## config.mk

```make
export PLATFORM = ihp-sg13g2
export DESIGN_NAME = spi_baud_generator_flat
export DESIGN_NICKNAME = d
export VERILOG_FILES = /design/src/rtl/spi_baud_generator_if.sv /design/src/rtl/spi_baud_generator.sv /design/src/flat_wrapper.sv
export SDC_FILE = /design/constraint.sdc
export NUM_CORES = 1
export LEC_CHECK = 0
export ABC_CLOCK_PERIOD_IN_PS = 3290
export CAP_MARGIN = 15
export CORE_ASPECT_RATIO = 1.5
export CORE_MARGIN = 22
export CORE_UTILIZATION = 30
export CTS_CLUSTER_DIAMETER = 40
export DETAILED_ROUTE_END_ITERATION = 7
export DONT_BUFFER_PORTS = 1
export PLACE_DENSITY = 0.45
export SLEW_MARGIN = 15
export SYNTH_ARGS = -nofsm -noshare
export SYNTH_HDL_FRONTEND = slang
export SYNTH_SLANG_ARGS = --single-unit
```

## constraint.sdc

```tcl
create_clock -name PCLK -period 3.29 [get_ports PCLK]
set_input_delay 0.1645 -clock PCLK [delete_from_list [all_inputs] [get_ports PCLK]]
set_output_delay 0.1645 -clock PCLK [all_outputs]
set_load 0.1 [all_outputs]
```

## src/rtl/spi_baud_generator_if.sv

```systemverilog
// spi_baud_generator_if: configuration, slave-select and timing-output bundle for the
// SPI baud generator. The master modport belongs to the block that drives the
// configuration inputs. The slave modport belongs to the generator itself.
interface spi_baud_generator_if #(
   parameter int unsigned DIV_W = 12
);
   logic [1:0]       spi_mode;
   logic             spiswai;
   logic [2:0]       sppr;
   logic [2:0]       spr;
   logic             cpol;
   logic             cpha;
   logic             ss;
   logic             sclk;
   logic [DIV_W-1:0] baudratedivisor;
   logic             sample_pulse;
   logic             drive_pulse;
   logic [4:0]       edge_cnt;

   modport master (
      output spi_mode, spiswai, sppr, spr, cpol, cpha, ss,
      input  sclk, baudratedivisor, sample_pulse, drive_pulse, edge_cnt
   );

   modport slave (
      input  spi_mode, spiswai, sppr, spr, cpol, cpha, ss,
      output sclk, baudratedivisor, sample_pulse, drive_pulse, edge_cnt
   );
endinterface

```

## src/rtl/spi_baud_generator.sv

```systemverilog
// spi_baud_generator: SPI serial-clock and bit-timing generator.
// The divisor is (sppr+1) << (spr+1) PCLK cycles per sclk half-period.
// sclk runs while ss is low and the mode permits it. The sample and drive strobes
// fire in the cycle before each sclk edge.
// Optional feature macro: SPI_BAUD_EDGE_CNT_EN enables the saturating sclk edge
// counter. Without the macro, edge_cnt is tied to zero.
module spi_baud_generator #(
   parameter int unsigned DIV_W = 12
) (
   input logic                 PCLK,
   input logic                 PRESETn,
   spi_baud_generator_if.slave bus
);

   logic [DIV_W-1:0] div_q;
   logic [DIV_W-1:0] div_d;
   logic [DIV_W-1:0] prescale;
   logic [3:0]       shamt;
   logic [DIV_W-1:0] cnt_q;
   logic             sclk_q;
   logic             active;
   logic             wrap;
   logic             strobe_due;
   logic             leading;

   assign prescale = DIV_W'(bus.sppr) + DIV_W'(1);
   assign shamt    = {1'b0, bus.spr} + 4'd1;
   assign div_d    = prescale << shamt;

   assign active = !bus.ss && (bus.spi_mode == 2'b00 || bus.spi_mode == 2'b01) && !bus.spiswai;
   // >= so that a divisor shrunk mid-transfer still forces a wrap instead of running cnt out
   assign wrap   = cnt_q >= (div_q - DIV_W'(1));

   // Divisor register, refreshed every cycle from the prescaler fields
   always_ff @(posedge PCLK or negedge PRESETn) begin
      if (!PRESETn) begin
         div_q <= DIV_W'(2);
      end else begin
         div_q <= div_d;
      end
   end

   // Half-period counter and sclk toggle; sclk parks at cpol whenever inactive
   always_ff @(posedge PCLK or negedge PRESETn) begin
      if (!PRESETn) begin
         cnt_q  <= '0;
         sclk_q <= 1'b0;
      end else if (!active) begin
         cnt_q  <= '0;
         sclk_q <= bus.cpol;
      end else if (wrap) begin
         cnt_q  <= '0;
         sclk_q <= !sclk_q;
      end else begin
         cnt_q  <= cnt_q + DIV_W'(1);
      end
   end

   // Strobes are gated by reset so they drop at once when reset is asserted
   assign strobe_due = PRESETn && active && (cnt_q == div_q - DIV_W'(2));
   // The upcoming edge is leading when sclk still sits at its idle level
   assign leading    = (sclk_q == bus.cpol);

   always_comb begin
      bus.sample_pulse = strobe_due && (leading ^ bus.cpha);
      bus.drive_pulse  = strobe_due && !(leading ^ bus.cpha);
   end

   assign bus.sclk            = sclk_q;
   assign bus.baudratedivisor = div_q;

`ifdef SPI_BAUD_EDGE_CNT_EN
   logic [4:0] edge_q;

   // Count sclk toggles in the current activation, saturating at 16 (one byte)
   always_ff @(posedge PCLK or negedge PRESETn) begin
      if (!PRESETn) begin
         edge_q <= 5'd0;
      end else if (!active) begin
         edge_q <= 5'd0;
      end else if (wrap && edge_q != 5'd16) begin
         edge_q <= edge_q + 5'd1;
      end
   end

   assign bus.edge_cnt = edge_q;
`else
   assign bus.edge_cnt = 5'd0;
`endif

endmodule

```

## src/flat_wrapper.sv

```systemverilog
// flat-port wrapper written by rule: the top's interface ports become plain ports
module spi_baud_generator_flat 
#(
   parameter int unsigned DIV_W = 12
)
  (PCLK, PRESETn, bus_spi_mode, bus_spiswai, bus_sppr, bus_spr, bus_cpol, bus_cpha, bus_ss, bus_sclk, bus_baudratedivisor, bus_sample_pulse, bus_drive_pulse, bus_edge_cnt);
  spi_baud_generator_if #(.DIV_W(DIV_W)) bus_i ();
  input logic PCLK;
  input logic PRESETn;
  input wire logic [$bits(bus_i.spi_mode)-1:0] bus_spi_mode;
  input wire logic [$bits(bus_i.spiswai)-1:0] bus_spiswai;
  input wire logic [$bits(bus_i.sppr)-1:0] bus_sppr;
  input wire logic [$bits(bus_i.spr)-1:0] bus_spr;
  input wire logic [$bits(bus_i.cpol)-1:0] bus_cpol;
  input wire logic [$bits(bus_i.cpha)-1:0] bus_cpha;
  input wire logic [$bits(bus_i.ss)-1:0] bus_ss;
  output wire logic [$bits(bus_i.sclk)-1:0] bus_sclk;
  output wire logic [$bits(bus_i.baudratedivisor)-1:0] bus_baudratedivisor;
  output wire logic [$bits(bus_i.sample_pulse)-1:0] bus_sample_pulse;
  output wire logic [$bits(bus_i.drive_pulse)-1:0] bus_drive_pulse;
  output wire logic [$bits(bus_i.edge_cnt)-1:0] bus_edge_cnt;
  assign bus_i.spi_mode = bus_spi_mode;
  assign bus_i.spiswai = bus_spiswai;
  assign bus_i.sppr = bus_sppr;
  assign bus_i.spr = bus_spr;
  assign bus_i.cpol = bus_cpol;
  assign bus_i.cpha = bus_cpha;
  assign bus_i.ss = bus_ss;
  assign bus_sclk = bus_i.sclk;
  assign bus_baudratedivisor = bus_i.baudratedivisor;
  assign bus_sample_pulse = bus_i.sample_pulse;
  assign bus_drive_pulse = bus_i.drive_pulse;
  assign bus_edge_cnt = bus_i.edge_cnt;
  spi_baud_generator #(.DIV_W(DIV_W)) u_core (.PCLK(PCLK), .PRESETn(PRESETn), .bus(bus_i));
endmodule
```

==> results.json, run 1 <==
{
  "status": "finished clean",
  "fin_cells": 251,
  "grt_pass1_vias": 1570,
  "io_buffer_count": 0,
  "p_leak_uw": 0.4926,
  "gr-total-overflow": 0,
  "rows": 34,
  "wl_um": 6606,
  "total_power_uw": 647.8,
  "finalCriticalPeriod_ns": 2.396,
  "power_per_cell_area_mw_per_mm2": 190.8,
  "synthCells": 255,
  "setup_viol": 0,
  "arrival_ns": 2.23,
  "place_area_mm2": 0.003322,
  "fin_area_mm2": 0.003395,
  "drtAntennaViolNets": 0,
  "drv_slew": 0,
  "synth_ff_type": "dfrbpq_1",
  "cellInternalPower_uw": 492.5,
  "swShare_pct": 23.90,
  "mostFrequentLayoutCell": "o21ai_1",
  "cp.required_ns": 3.13,
  "syn_avg_cell_area_um2": 13.36,
  "ios": 34,
  "netSwitchingPower_uw": 154.8,
  "vias": 1608,
  "wire_per_inst_um": 26.32,
  "tightest_slew_ns": 0.5797,
  "regArea_mm2": 0.001176,
  "syn_to_final_growth_pct": -0.3197,
  "cp-start-kind": "register",
  "n_antenna_cell": 0,
  "worstPathCellList": "nand2b_2 -> or4_1 -> nor2_2 -> mux2_2 -> nand2_1 -> nor4_1 -> nor2b_1 -> buf_1",
  "power_frac_comb_pct": 12.8,
  "grt_max_degree": 26,
  "pwr-share-seq_pct": 68.5,
  "worstHoldPathCells": 1,
  "clk_pin_slew_worst_paths_ns": 0.04,
  "drv_cap": 0,
  "clockBufferDepth": 2,
  "core_mm2": 0.01117,
  "drc_errors": 0,
  "yosys.cell_types.count": 32,
  "final_cell_mix": "o21ai_1 (26), dfrbpq_1 (24), nand2_1 (20)",
  "cts_resized": 0,
  "relSlewSlack_pct": 76.88,
  "crit_slowest_cell": "dfrbpq_1",
  "finalCritPeriodShare_pct": 72.81,
  "wl_metal2_um": 3920,
  "final_hold_viol_count": 0,
  "numCtsBuffers": 5,
  "start_util_pct": 30.50,
  "drt_iter0_drc": 59,
  "gp_congestion": 0.5032,
  "nFillCells": 773,
  "startpoint": "u_core.bus.baudratedivisor[2]",
  "hp-class": "in -> reg",
  "grt_antenna_before_repair": 0,
  "reg2reg_from": "u_core.bus.baudratedivisor[2]",
  "cp_num_buf_inv": 1,
  "cp-end-kind": "primary output",
  "setup_tns_ns": 0,
  "die_h_um": 174.5,
  "cts_setup_buffers": 0,
  "timing.fmax_ghz": 0.4174,
  "ys_seq_area_share_pct": 34.53,
  "synth-seq-cells": 24,
  "dr_wl_metal3_um": 2582,
  "drive_above_1_share_pct": 8.367,
  "cts_tree": "done",
  "fin_util_pct": 30.40,
  "root_buffer": "buf_4",
  "multi_input_area_mm2": 0.002016,
  "min_from": "bus_spr[2]",
  "crit_type": "reg -> out",
  "placed_cells": 246,
  "ir_worst_vdd_v": 0.0009647,
  "reg2reg_depth": 9,
  "fp.dieArea_mm2": 0.02286,
  "critPathMaxStageDelay_ns": 0.45,
  "postCtsHoldBufs": 0,
  "drv_fanout": 0,
  "rsz0062_at_grt": "false",
  "topRoutingLayerUsed": "Metal4",
  "nets": 267,
  "cp_max_fo": 7,
  "taps": 0,
  "cp_top_family": "simple AND/OR/NAND/NOR gates",
  "grt_pass1_wl_um": 10370,
  "clk_latency_ns": 0.20,
  "syn_area_mm2": 0.003406,
  "die_width_um": 131.0,
  "vias_per_cell": 6.406,
  "ys_warn_count": 1,
  "clkPwrFrac_pct": 18.7,
  "groute.usage.overall_pct": 4.050,
  "dr_wl_metal4_um": 103,
  "r2r_slack_ns": 1.09,
  "critical_path_depth": 8,
  "worst_clock_skew_ns": 0.01107,
  "htreeDepth": 2,
  "dp_hpwl_um": 5152,
  "clock-sinks": 24,
  "drt_first_pass_iters": 4
}
metrics by stage:
step	hold slack [ns]	setup WS (ns)
6_report	0.03071	0.8945
5_1_grt	0.01611	0.7073
4_1_cts	0.02813	0.8472
3_5_place_dp	0.2308	1.055
3_3_place_gp	0.2308	1.080
2_1_floorplan	0.2615	1.097
flip-flops by register name (all words and copies together), names as in the netlist:
| name | flops |
|---|---|
| u_core.cnt_q | 12 |
| u_core.bus.baudratedivisor | 11 |
| u_core.bus.sclk | 1 |
routing by layer:
metal,up-vias,global-route usage (%)
Metal5,-,0
Metal4,0,0.1018
Metal3,14,5.474
Metal2,726,11.40
Metal1,868,-
Yosys cell counts, types with 2 or more instances:
cell	number	area share, %
o21ai_1	26	6.9
dfrbpq_1	24	35
nand2_1	20	4.3
nand2b_1	18	4.8
nor2_1	18	3.8
buf_1	15	3.2
a21oi_1	14	3.7
nor2b_1	14	3.7
nand3_1	13	3.5
inv_1	12	1.9
xnor2_1	12	5.1
nor2_2	11	3.5
a22oi_1	10	3.2
xor2_1	7	3.0
nand3b_1	6	2.2
nor3_1	5	1.3
and2_1	4	1.1
nor4_1	4	1.3
a221oi_1	3	1.3
or2_1	3	0.80
or3_1	3	1.1
nor4_2	2	1.3
or4_1	2	0.85
worst paths after layout:
path	end
worst max-delay path	bus_sample_pulse
worst min-delay path	u_core.bus.baudratedivisor[3]
worst max register to register	u_core.cnt_q[8]
worst min register to register	u_core.cnt_q[0]
max in group asynchronous	u_core.bus.baudratedivisor[3]
min in group asynchronous	u_core.bus.sclk
power by group through the flow:
stage	Sequential, uW	Clock [uW]	Combinational, uW
floorplan	444	0	82.0
global route	445	139	93.0
global placement	450	0	82.8
detailed placement	450	0	82.9
CTS	444	126	83.3
finish	444	121	83.2
area by class of cell:
cell class | count | area share [%]
timing repair buffer | 3 | 0.6414
inverter | 12 | 1.924
sequential | 24 | 34.63
multi-input combinational | 201 | 59.38
tie | 6 | 1.283
clock buffer | 5 | 2.138
cell families (layout without fill, tap and decap cells):
kind of cell,Yosys count,after routing,synth area share [%]
buffers and inverters,29,20,6.074
AND/OR/NAND/NOR,127,127,35.01
AO/OA/AOI/OAI,54,54,15.49
multiplexers,1,1,0.5861
flip-flops,24,24,34.53
XOR/XNOR,19,19,8.099
other,1,6,0.2131
Power figures use the tool's default switching activity.
==> run 2, diff against run 1 <==
ABC_AREA = 1   (was unset)
ABC_CLOCK_PERIOD_IN_PS = 2150   (was 3290)
PLACE_DENSITY = 0.47   (was 0.45)
clock period = 2.15 ns   (was 3.29 ns; I/O delays follow)
==> run 2 against run 1 <==
  * Combinational power increased to 2.9 times the previous value
  * Hold slack got worse by 0.018 ns
  * Final cell count increased by 4.0%
  * Total power increased by 64%
  * Register-to-register slack got worse by 0.89 ns
  * Synthesized cell count decreased by 10%
  * Non-clock buffer count increased by 27
  * Cell area decreased by 2.8%
  * Largest power group unchanged
  * Highest routed layer unchanged
==> results.json, run 2 <==
{
  "status": "finished clean",
  "cp-start-kind": "register",
  "worstPathCellList": "inv_8 -> nor3_2 -> nand3_1 -> nor3_2 -> nand3_1 -> nor2_1 -> nand2_2 -> nand3b_1 -> nand2_2 -> nor2_2 -> nand4_1 -> nor2b_1 -> buf_8",
  "wl_metal2_um": 3296,
  "swShare_pct": 26.83,
  "largest_reg_flops": 12,
  "synthCells": 229,
  "clk_latency_ns": 0.19,
  "finalCritPeriodShare_pct": 91.02,
  "gr-total-overflow": 0,
  "dr_wl_metal4_um": 199,
  "io_buffer_count": 0,
  "setup_viol": 0,
  "worst_clock_skew_ns": 0.005759,
  "power_frac_comb_pct": 22.4,
  "clk_pin_slew_worst_paths_ns": 0.05,
  "drv_cap": 0,
  "drive_above_1_share_pct": 14.18,
  "syn_avg_cell_area_um2": 12.82,
  "drt_iter0_drc": 74,
  "clkPwrFrac_pct": 17.2,
  "drv_slew": 0,
  "fin_area_mm2": 0.003300,
  "grt_antenna_before_repair": 0,
  "startpoint": "u_core.bus.baudratedivisor[1]",
  "pwr-share-seq_pct": 60.3,
  "grt_pass1_wl_um": 8308,
  "dp_hpwl_um": 4452,
  "drt_first_pass_iters": 4,
  "ys_seq_area_share_pct": 40.05,
  "grt_max_degree": 26,
  "place_area_mm2": 0.003055,
  "ys_warn_count": 1,
  "clockBufferDepth": 2,
  "synthTopCellsByArea": "dfrbpq_1 (40%), nand2_1 (13%), nor2_1 (6.4%)",
  "dr_wl_metal3_um": 2006,
  "finalCriticalPeriod_ns": 1.957,
  "reg2reg_from": "u_core.bus.baudratedivisor[1]",
  "mostFrequentLayoutCell": "nand2_1",
  "ios": 34,
  "cts_tree": "done",
  "synth.most_common_cell": "nand2_1",
  "yosysTopAreaCell": "dfrbpq_1",
  "start_util_pct": 31.07,
  "groute.usage.overall_pct": 3.793,
  "timing.fmax_ghz": 0.5110,
  "crit_path_end": "bus_drive_pulse",
  "power_per_cell_area_mw_per_mm2": 322.1,
  "tightest_slew_ns": 0.4856,
  "nets": 277,
  "synth_top_cells_by_count": "nand2_1 (51), inv_1 (32), nor2_1 (26), dfrbpq_1 (24), nand3_1 (17)",
  "vias": 1423,
  "root_buffer": "buf_4",
  "die_h_um": 165.2,
  "synth_top_cell_area_share_pct": 40.05,
  "netSwitchingPower_uw": 285.2,
  "grt_pass1_vias": 1322,
  "p_leak_uw": 0.3907,
  "taps": 0,
  "core_mm2": 0.009449,
  "drtAntennaViolNets": 0,
  "final_hold_viol_count": 0,
  "n_antenna_cell": 0,
  "final_cell_mix": "nand2_1 (47), inv_1 (32), nor2_1 (26)",
  "yosys.cell_types.count": 27,
  "die_width_um": 124.8,
  "ir_worst_vdd_v": 0.003945,
  "vias_per_cell": 5.452,
  "fp.dieArea_mm2": 0.02061,
  "wl_um": 5502,
  "numCtsBuffers": 5,
  "gp_congestion": 0.5327,
  "regToRegEndpoint": "u_core.cnt_q[2]",
  "cp-end-kind": "primary output",
  "synth-seq-cells": 24,
  "wire_per_inst_um": 21.08,
  "crit_type": "reg -> out",
  "rsz0062_at_grt": "true",
  "total_power_uw": 1063,
  "cp_max_fo": 5,
  "reg2reg_depth": 13,
  "drc_errors": 0,
  "critPathMaxStageDelay_ns": 0.22,
  "arrival_ns": 1.85,
  "rows": 31,
  "relSlewSlack_pct": 80.63,
  "r2r_slack_ns": 0.20,
  "drv_fanout": 0,
  "htreeDepth": 2,
  "crit_slowest_cell": "dfrbpq_2",
  "syn_to_final_growth_pct": 12.42,
  "hp-class": "in -> async",
  "syn_area_mm2": 0.002936,
  "clock-sinks": 24,
  "synth_ff_type": "dfrbpq_1",
  "cp.required_ns": 2.04,
  "largest-register": "u_core.cnt_q",
  "cellInternalPower_uw": 777.6
}
## run 2: cell types whose count changed after synthesis, moves of 5 or more
cell      before  now
a22oi_1       10    1
buf_1         15    7
inv_1         12   32
nand2_1       20   51
nand2_2        1    6
nand2b_1      18    2
nand3b_1       6    1
nor2_1        18   26
nor2_2        11    3
nor2b_1       14    3
nor3_2         0   10
o21ai_1       26   10
xnor2_1       12    5
## run 2: logic make-up after synthesis
kind of cell    synth area share (%)
buf+inv                        8.838
simple gates                   40.36
other cells                   0.2472
flops                          40.05
compound gates                 6.550
xor+xnor                       3.956
## run 2: how the worst min path moves through the flow
stage,startpoint,to,cells past startpoint
finish,PRESETn,u_core.cnt_q[6],0
floorplan,bus_spr[2],u_core.bus.baudratedivisor[6],1
global route,PRESETn,u_core.bus.baudratedivisor[2],0
CTS,PRESETn,u_core.cnt_q[3],0
detailed placement,bus_spr[2],u_core.bus.baudratedivisor[6],1
global placement,bus_spr[2],u_core.bus.baudratedivisor[6],1
## run 2: stage by stage
stage / TNS, ns / setup slack, ns / cells / util (%) / hold slack, ns
after floorplan: -0.3268 / -0.1637 / 234 / - / 0.1888
after global placement: 0 / 0.2777 / 241 / 32.33 / 0.1952
after detailed placement: 0 / 0.2592 / 241 / 32.33 / 0.1985
after CTS: 0 / 0.03536 / 247 / 33.28 / 0.009208
after global routing: -0.04951 / -0.03611 / 261 / 34.93 / 0.005255
final: 0 / 0.1931 / 261 / 34.93 / 0.01320
## run 2: layout make-up
type	count	area, um^2
clock buffer	5	72.58
fill	655	6149
inverter	33	192.3
multi-input combinational	163	1519
sequential	24	1178
tie	6	43.55
timing repair buffer	30	295.7
## run 2: what timing repair did
action,4_1_cts,5_1_grt
endpoints found under the setup margin,0,2
hold buffers,1,2
hold endpoints to repair,1,5
setup buffers,0,12
gates resized for setup,0,9
## run 2: power by group through the flow
stage          clock, uW  sequential [uW]  combinational, uW
2_1_floorplan          0              703                125
4_1_cts              195              641                216
6_report             183              641                239
3_5_place_dp           0              649                214
5_1_grt              218              642                260
3_3_place_gp           0              649                214
## run 2: worst max-delay path, delay by kind of cell, from the launching register on
family	cells	cell delay, ns
simple gates	11	1.23
flops	1	0.22
buf+inv	2	0.21
## run 2: metal layers
layer / track usage [%] / vias to the layer above / part of all wire, %
Metal1: - / 798 / -
Metal2: 11.15 / 594 / 60
Metal3: 4.924 / 31 / 36
Metal4: 0 / 0 / 3.6
Metal5: 0 / - / 0
==> run 3, diff against run 2 <==
==> constraint.sdc (replaced) <==
create_clock -name PCLK -period 2.15 [get_ports PCLK]
set_input_delay 0.43 -clock PCLK [delete_from_list [all_inputs] [get_ports PCLK]]
set_output_delay 0.43 -clock PCLK [all_outputs]
set_load 0.1 [all_outputs]
==> run 3 against run 2 <==
  * The flow now finishes with violations (setup timing)
  * Cell area fell by 0.11%
  * Maximum frequency fell by 9.2%
  * Sequential share of layout area rose by 0.26 points
  * Combinational power barely moved
  * Die area did not move
  * Critical endpoint is now bus_sample_pulse
  * Core utilization barely moved
==> results.json, run 3 (same netlist as run 2, synthesis figures left out) <==
{
  "status": "complete, but fails checks",
  "violations": "setup timing",
  "ios": 34,
  "clk_pin_slew_worst_paths_ns": 0.05,
  "core_mm2": 0.009449,
  "cp-end-kind": "primary output",
  "rsz0062_at_grt": "true",
  "crit_type": "reg -> out",
  "worst_clock_skew_ns": 0.009432,
  "placed_cells": 243,
  "dr_wl_metal3_um": 2076,
  "tightest_slew_ns": 0.4533,
  "nets": 277,
  "nFillCells": 682,
  "wl_metal2_um": 3455,
  "final_hold_viol_count": 0,
  "cp-start-kind": "register",
  "drv_cap": 0,
  "clk_latency_ns": 0.20,
  "wire_per_inst_um": 21.25,
  "r2r_slack_ns": 0.29,
  "regToRegEndpoint": "u_core.cnt_q[7]",
  "final_cell_mix": "nand2_1 (49), inv_1 (32), buf_1 (26)",
  "finalCriticalPeriod_ns": 2.156,
  "htreeDepth": 2,
  "rows": 31,
  "largest_reg_flops": 12,
  "vias_per_cell": 5.364,
  "gr-total-overflow": 0,
  "vias": 1416,
  "ir_worst_vdd_v": 0.003324,
  "drv_fanout": 0,
  "fin_cells": 264,
  "numCtsBuffers": 5,
  "p_leak_uw": 0.3842,
  "drc_errors": 0,
  "clockBufferDepth": 2,
  "cp.required_ns": 1.72,
  "worstHoldPathCells": 1,
  "drt_iter0_drc": 69,
  "mostFrequentLayoutCell": "nand2_1",
  "clock-sinks": 24,
  "cts_tree": "done",
  "hp-class": "reg -> reg",
  "largest-register": "u_core.cnt_q",
  "root_buffer": "buf_4",
  "grt_max_degree": 26,
  "finalCritPeriodShare_pct": 100.3,
  "grt_pass1_vias": 1417,
  "fp.dieArea_mm2": 0.02061,
  "dr_wl_metal4_um": 77,
  "grt_pass1_wl_um": 8834,
  "start_util_pct": 31.07,
  "power_per_cell_area_mw_per_mm2": 327.0,
  "arrival_ns": 1.73,
  "groute.usage.overall_pct": 3.943,
  "n_antenna_cell": 0,
  "dp_slack_ns": 0.02918,
  "cp_max_fo": 4,
  "drt_first_pass_iters": 5,
  "syn_to_final_growth_pct": 12.30,
  "fin_ws_ns": -0.006298,
  "die_width_um": 124.8,
  "regArea_mm2": 0.001185,
  "io_buffer_count": 0,
  "reg2reg_from": "u_core.bus.baudratedivisor[1]",
  "postCtsHoldBufs": 0,
  "whs_ns": 0.3012,
  "taps": 0,
  "grt_antenna_before_repair": 0,
  "relSlewSlack_pct": 81.92,
  "fin_util_pct": 34.89,
  "topRoutingLayerUsed": "Metal4",
  "die_h_um": 165.2,
  "gp_congestion": 0.5269,
  "min_from": "u_core.cnt_q[0]",
  "min_to": "u_core.cnt_q[0]",
  "drtAntennaViolNets": 0,
  "wl_um": 5610,
  "timing.fmax_ghz": 0.4638,
  "setup_viol": 2,
  "drive_above_1_share_pct": 17.05,
  "reg2reg_depth": 14,
  "dp_hpwl_um": 4504,
  "multi_input_area_mm2": 0.001524,
  "drv_slew": 0
}
run 3: changes by cell type in the layout (fill, tap and decap cells not counted), moves of 3 or more:
cell / before / now
dlygate4sd3_1: 3 / 0
dfrbpq_1: 23 / 19
buf_1: 23 / 26
dfrbpq_2: 1 / 5
buf_2: 1 / 4
run 3: power breakdown:
| group | internal, uW | switching (uW) | total [uW] |
|---|---|---|---|
| logic | 62.8 | 174 | 237 |
| clock network | 102 | 102 | 204 |
| registers | 626 | 11.4 | 637 |
run 3: repair_timing:
item	in CTS	in global routing
resized for setup	2	5
setup buffers	8	5
setup endpoints to repair	2	2
pin swaps	8	8
run 3: worst max-delay path by stage:
stage	start	to	slack, ns	cells past startpoint
floorplan	u_core.bus.baudratedivisor[2]	bus_drive_pulse	-0.13	11
global placement	u_core.bus.baudratedivisor[1]	bus_sample_pulse	0.04	13
detailed placement	u_core.bus.baudratedivisor[1]	bus_sample_pulse	0.03	13
CTS	u_core.bus.baudratedivisor[1]	bus_drive_pulse	-0.08	14
global route	u_core.bus.baudratedivisor[1]	bus_drive_pulse	-0.16	15
finish	u_core.bus.baudratedivisor[1]	bus_sample_pulse	-0.006	15
run 3: critical path, cell delays in order, from the launching register on:
cell	delay (ns)
dfrbpq_2	0.21
inv_4	0.03
nor3_2	0.08
nand3_1	0.15
nor3_2	0.16
nand4_1	0.15
buf_2	0.12
nand2b_2	0.04
nand2_2	0.05
nand2_2	0.03
nand2_2	0.06
nor2_2	0.07
nand4_1	0.09
buf_2	0.11
nor2_2	0.06
buf_8	0.12
run 3: metal layers:
metal / vias to the layer above / GRT usage, %
Metal3: 18 / 5.165
Metal4: 0 / 0
Metal2: 599 / 11.53
Metal5: - / 0
Metal1: 799 / -
run 3: layout make-up:
type / instances / area share, %
inverter: 33 / 5.614
timing repair buffer: 30 / 8.035
sequential: 24 / 35.94
tie: 6 / 1.321
clock buffer: 8 / 2.862
multi-input combinational: 163 / 46.23
run 3: metrics by stage:
stage | total power, uW | setup TNS [ns] | instance area, um^2
2_1_floorplan | 831.6 | -0.2627 | 2987
3_3_place_gp | 866.0 | 0 | 3075
3_5_place_dp | 866.8 | 0 | 3075
4_1_cts | 1081 | -0.1630 | 3233
5_1_grt | 1125 | -0.3141 | 3297
6_report | 1078 | -0.009871 | 3297
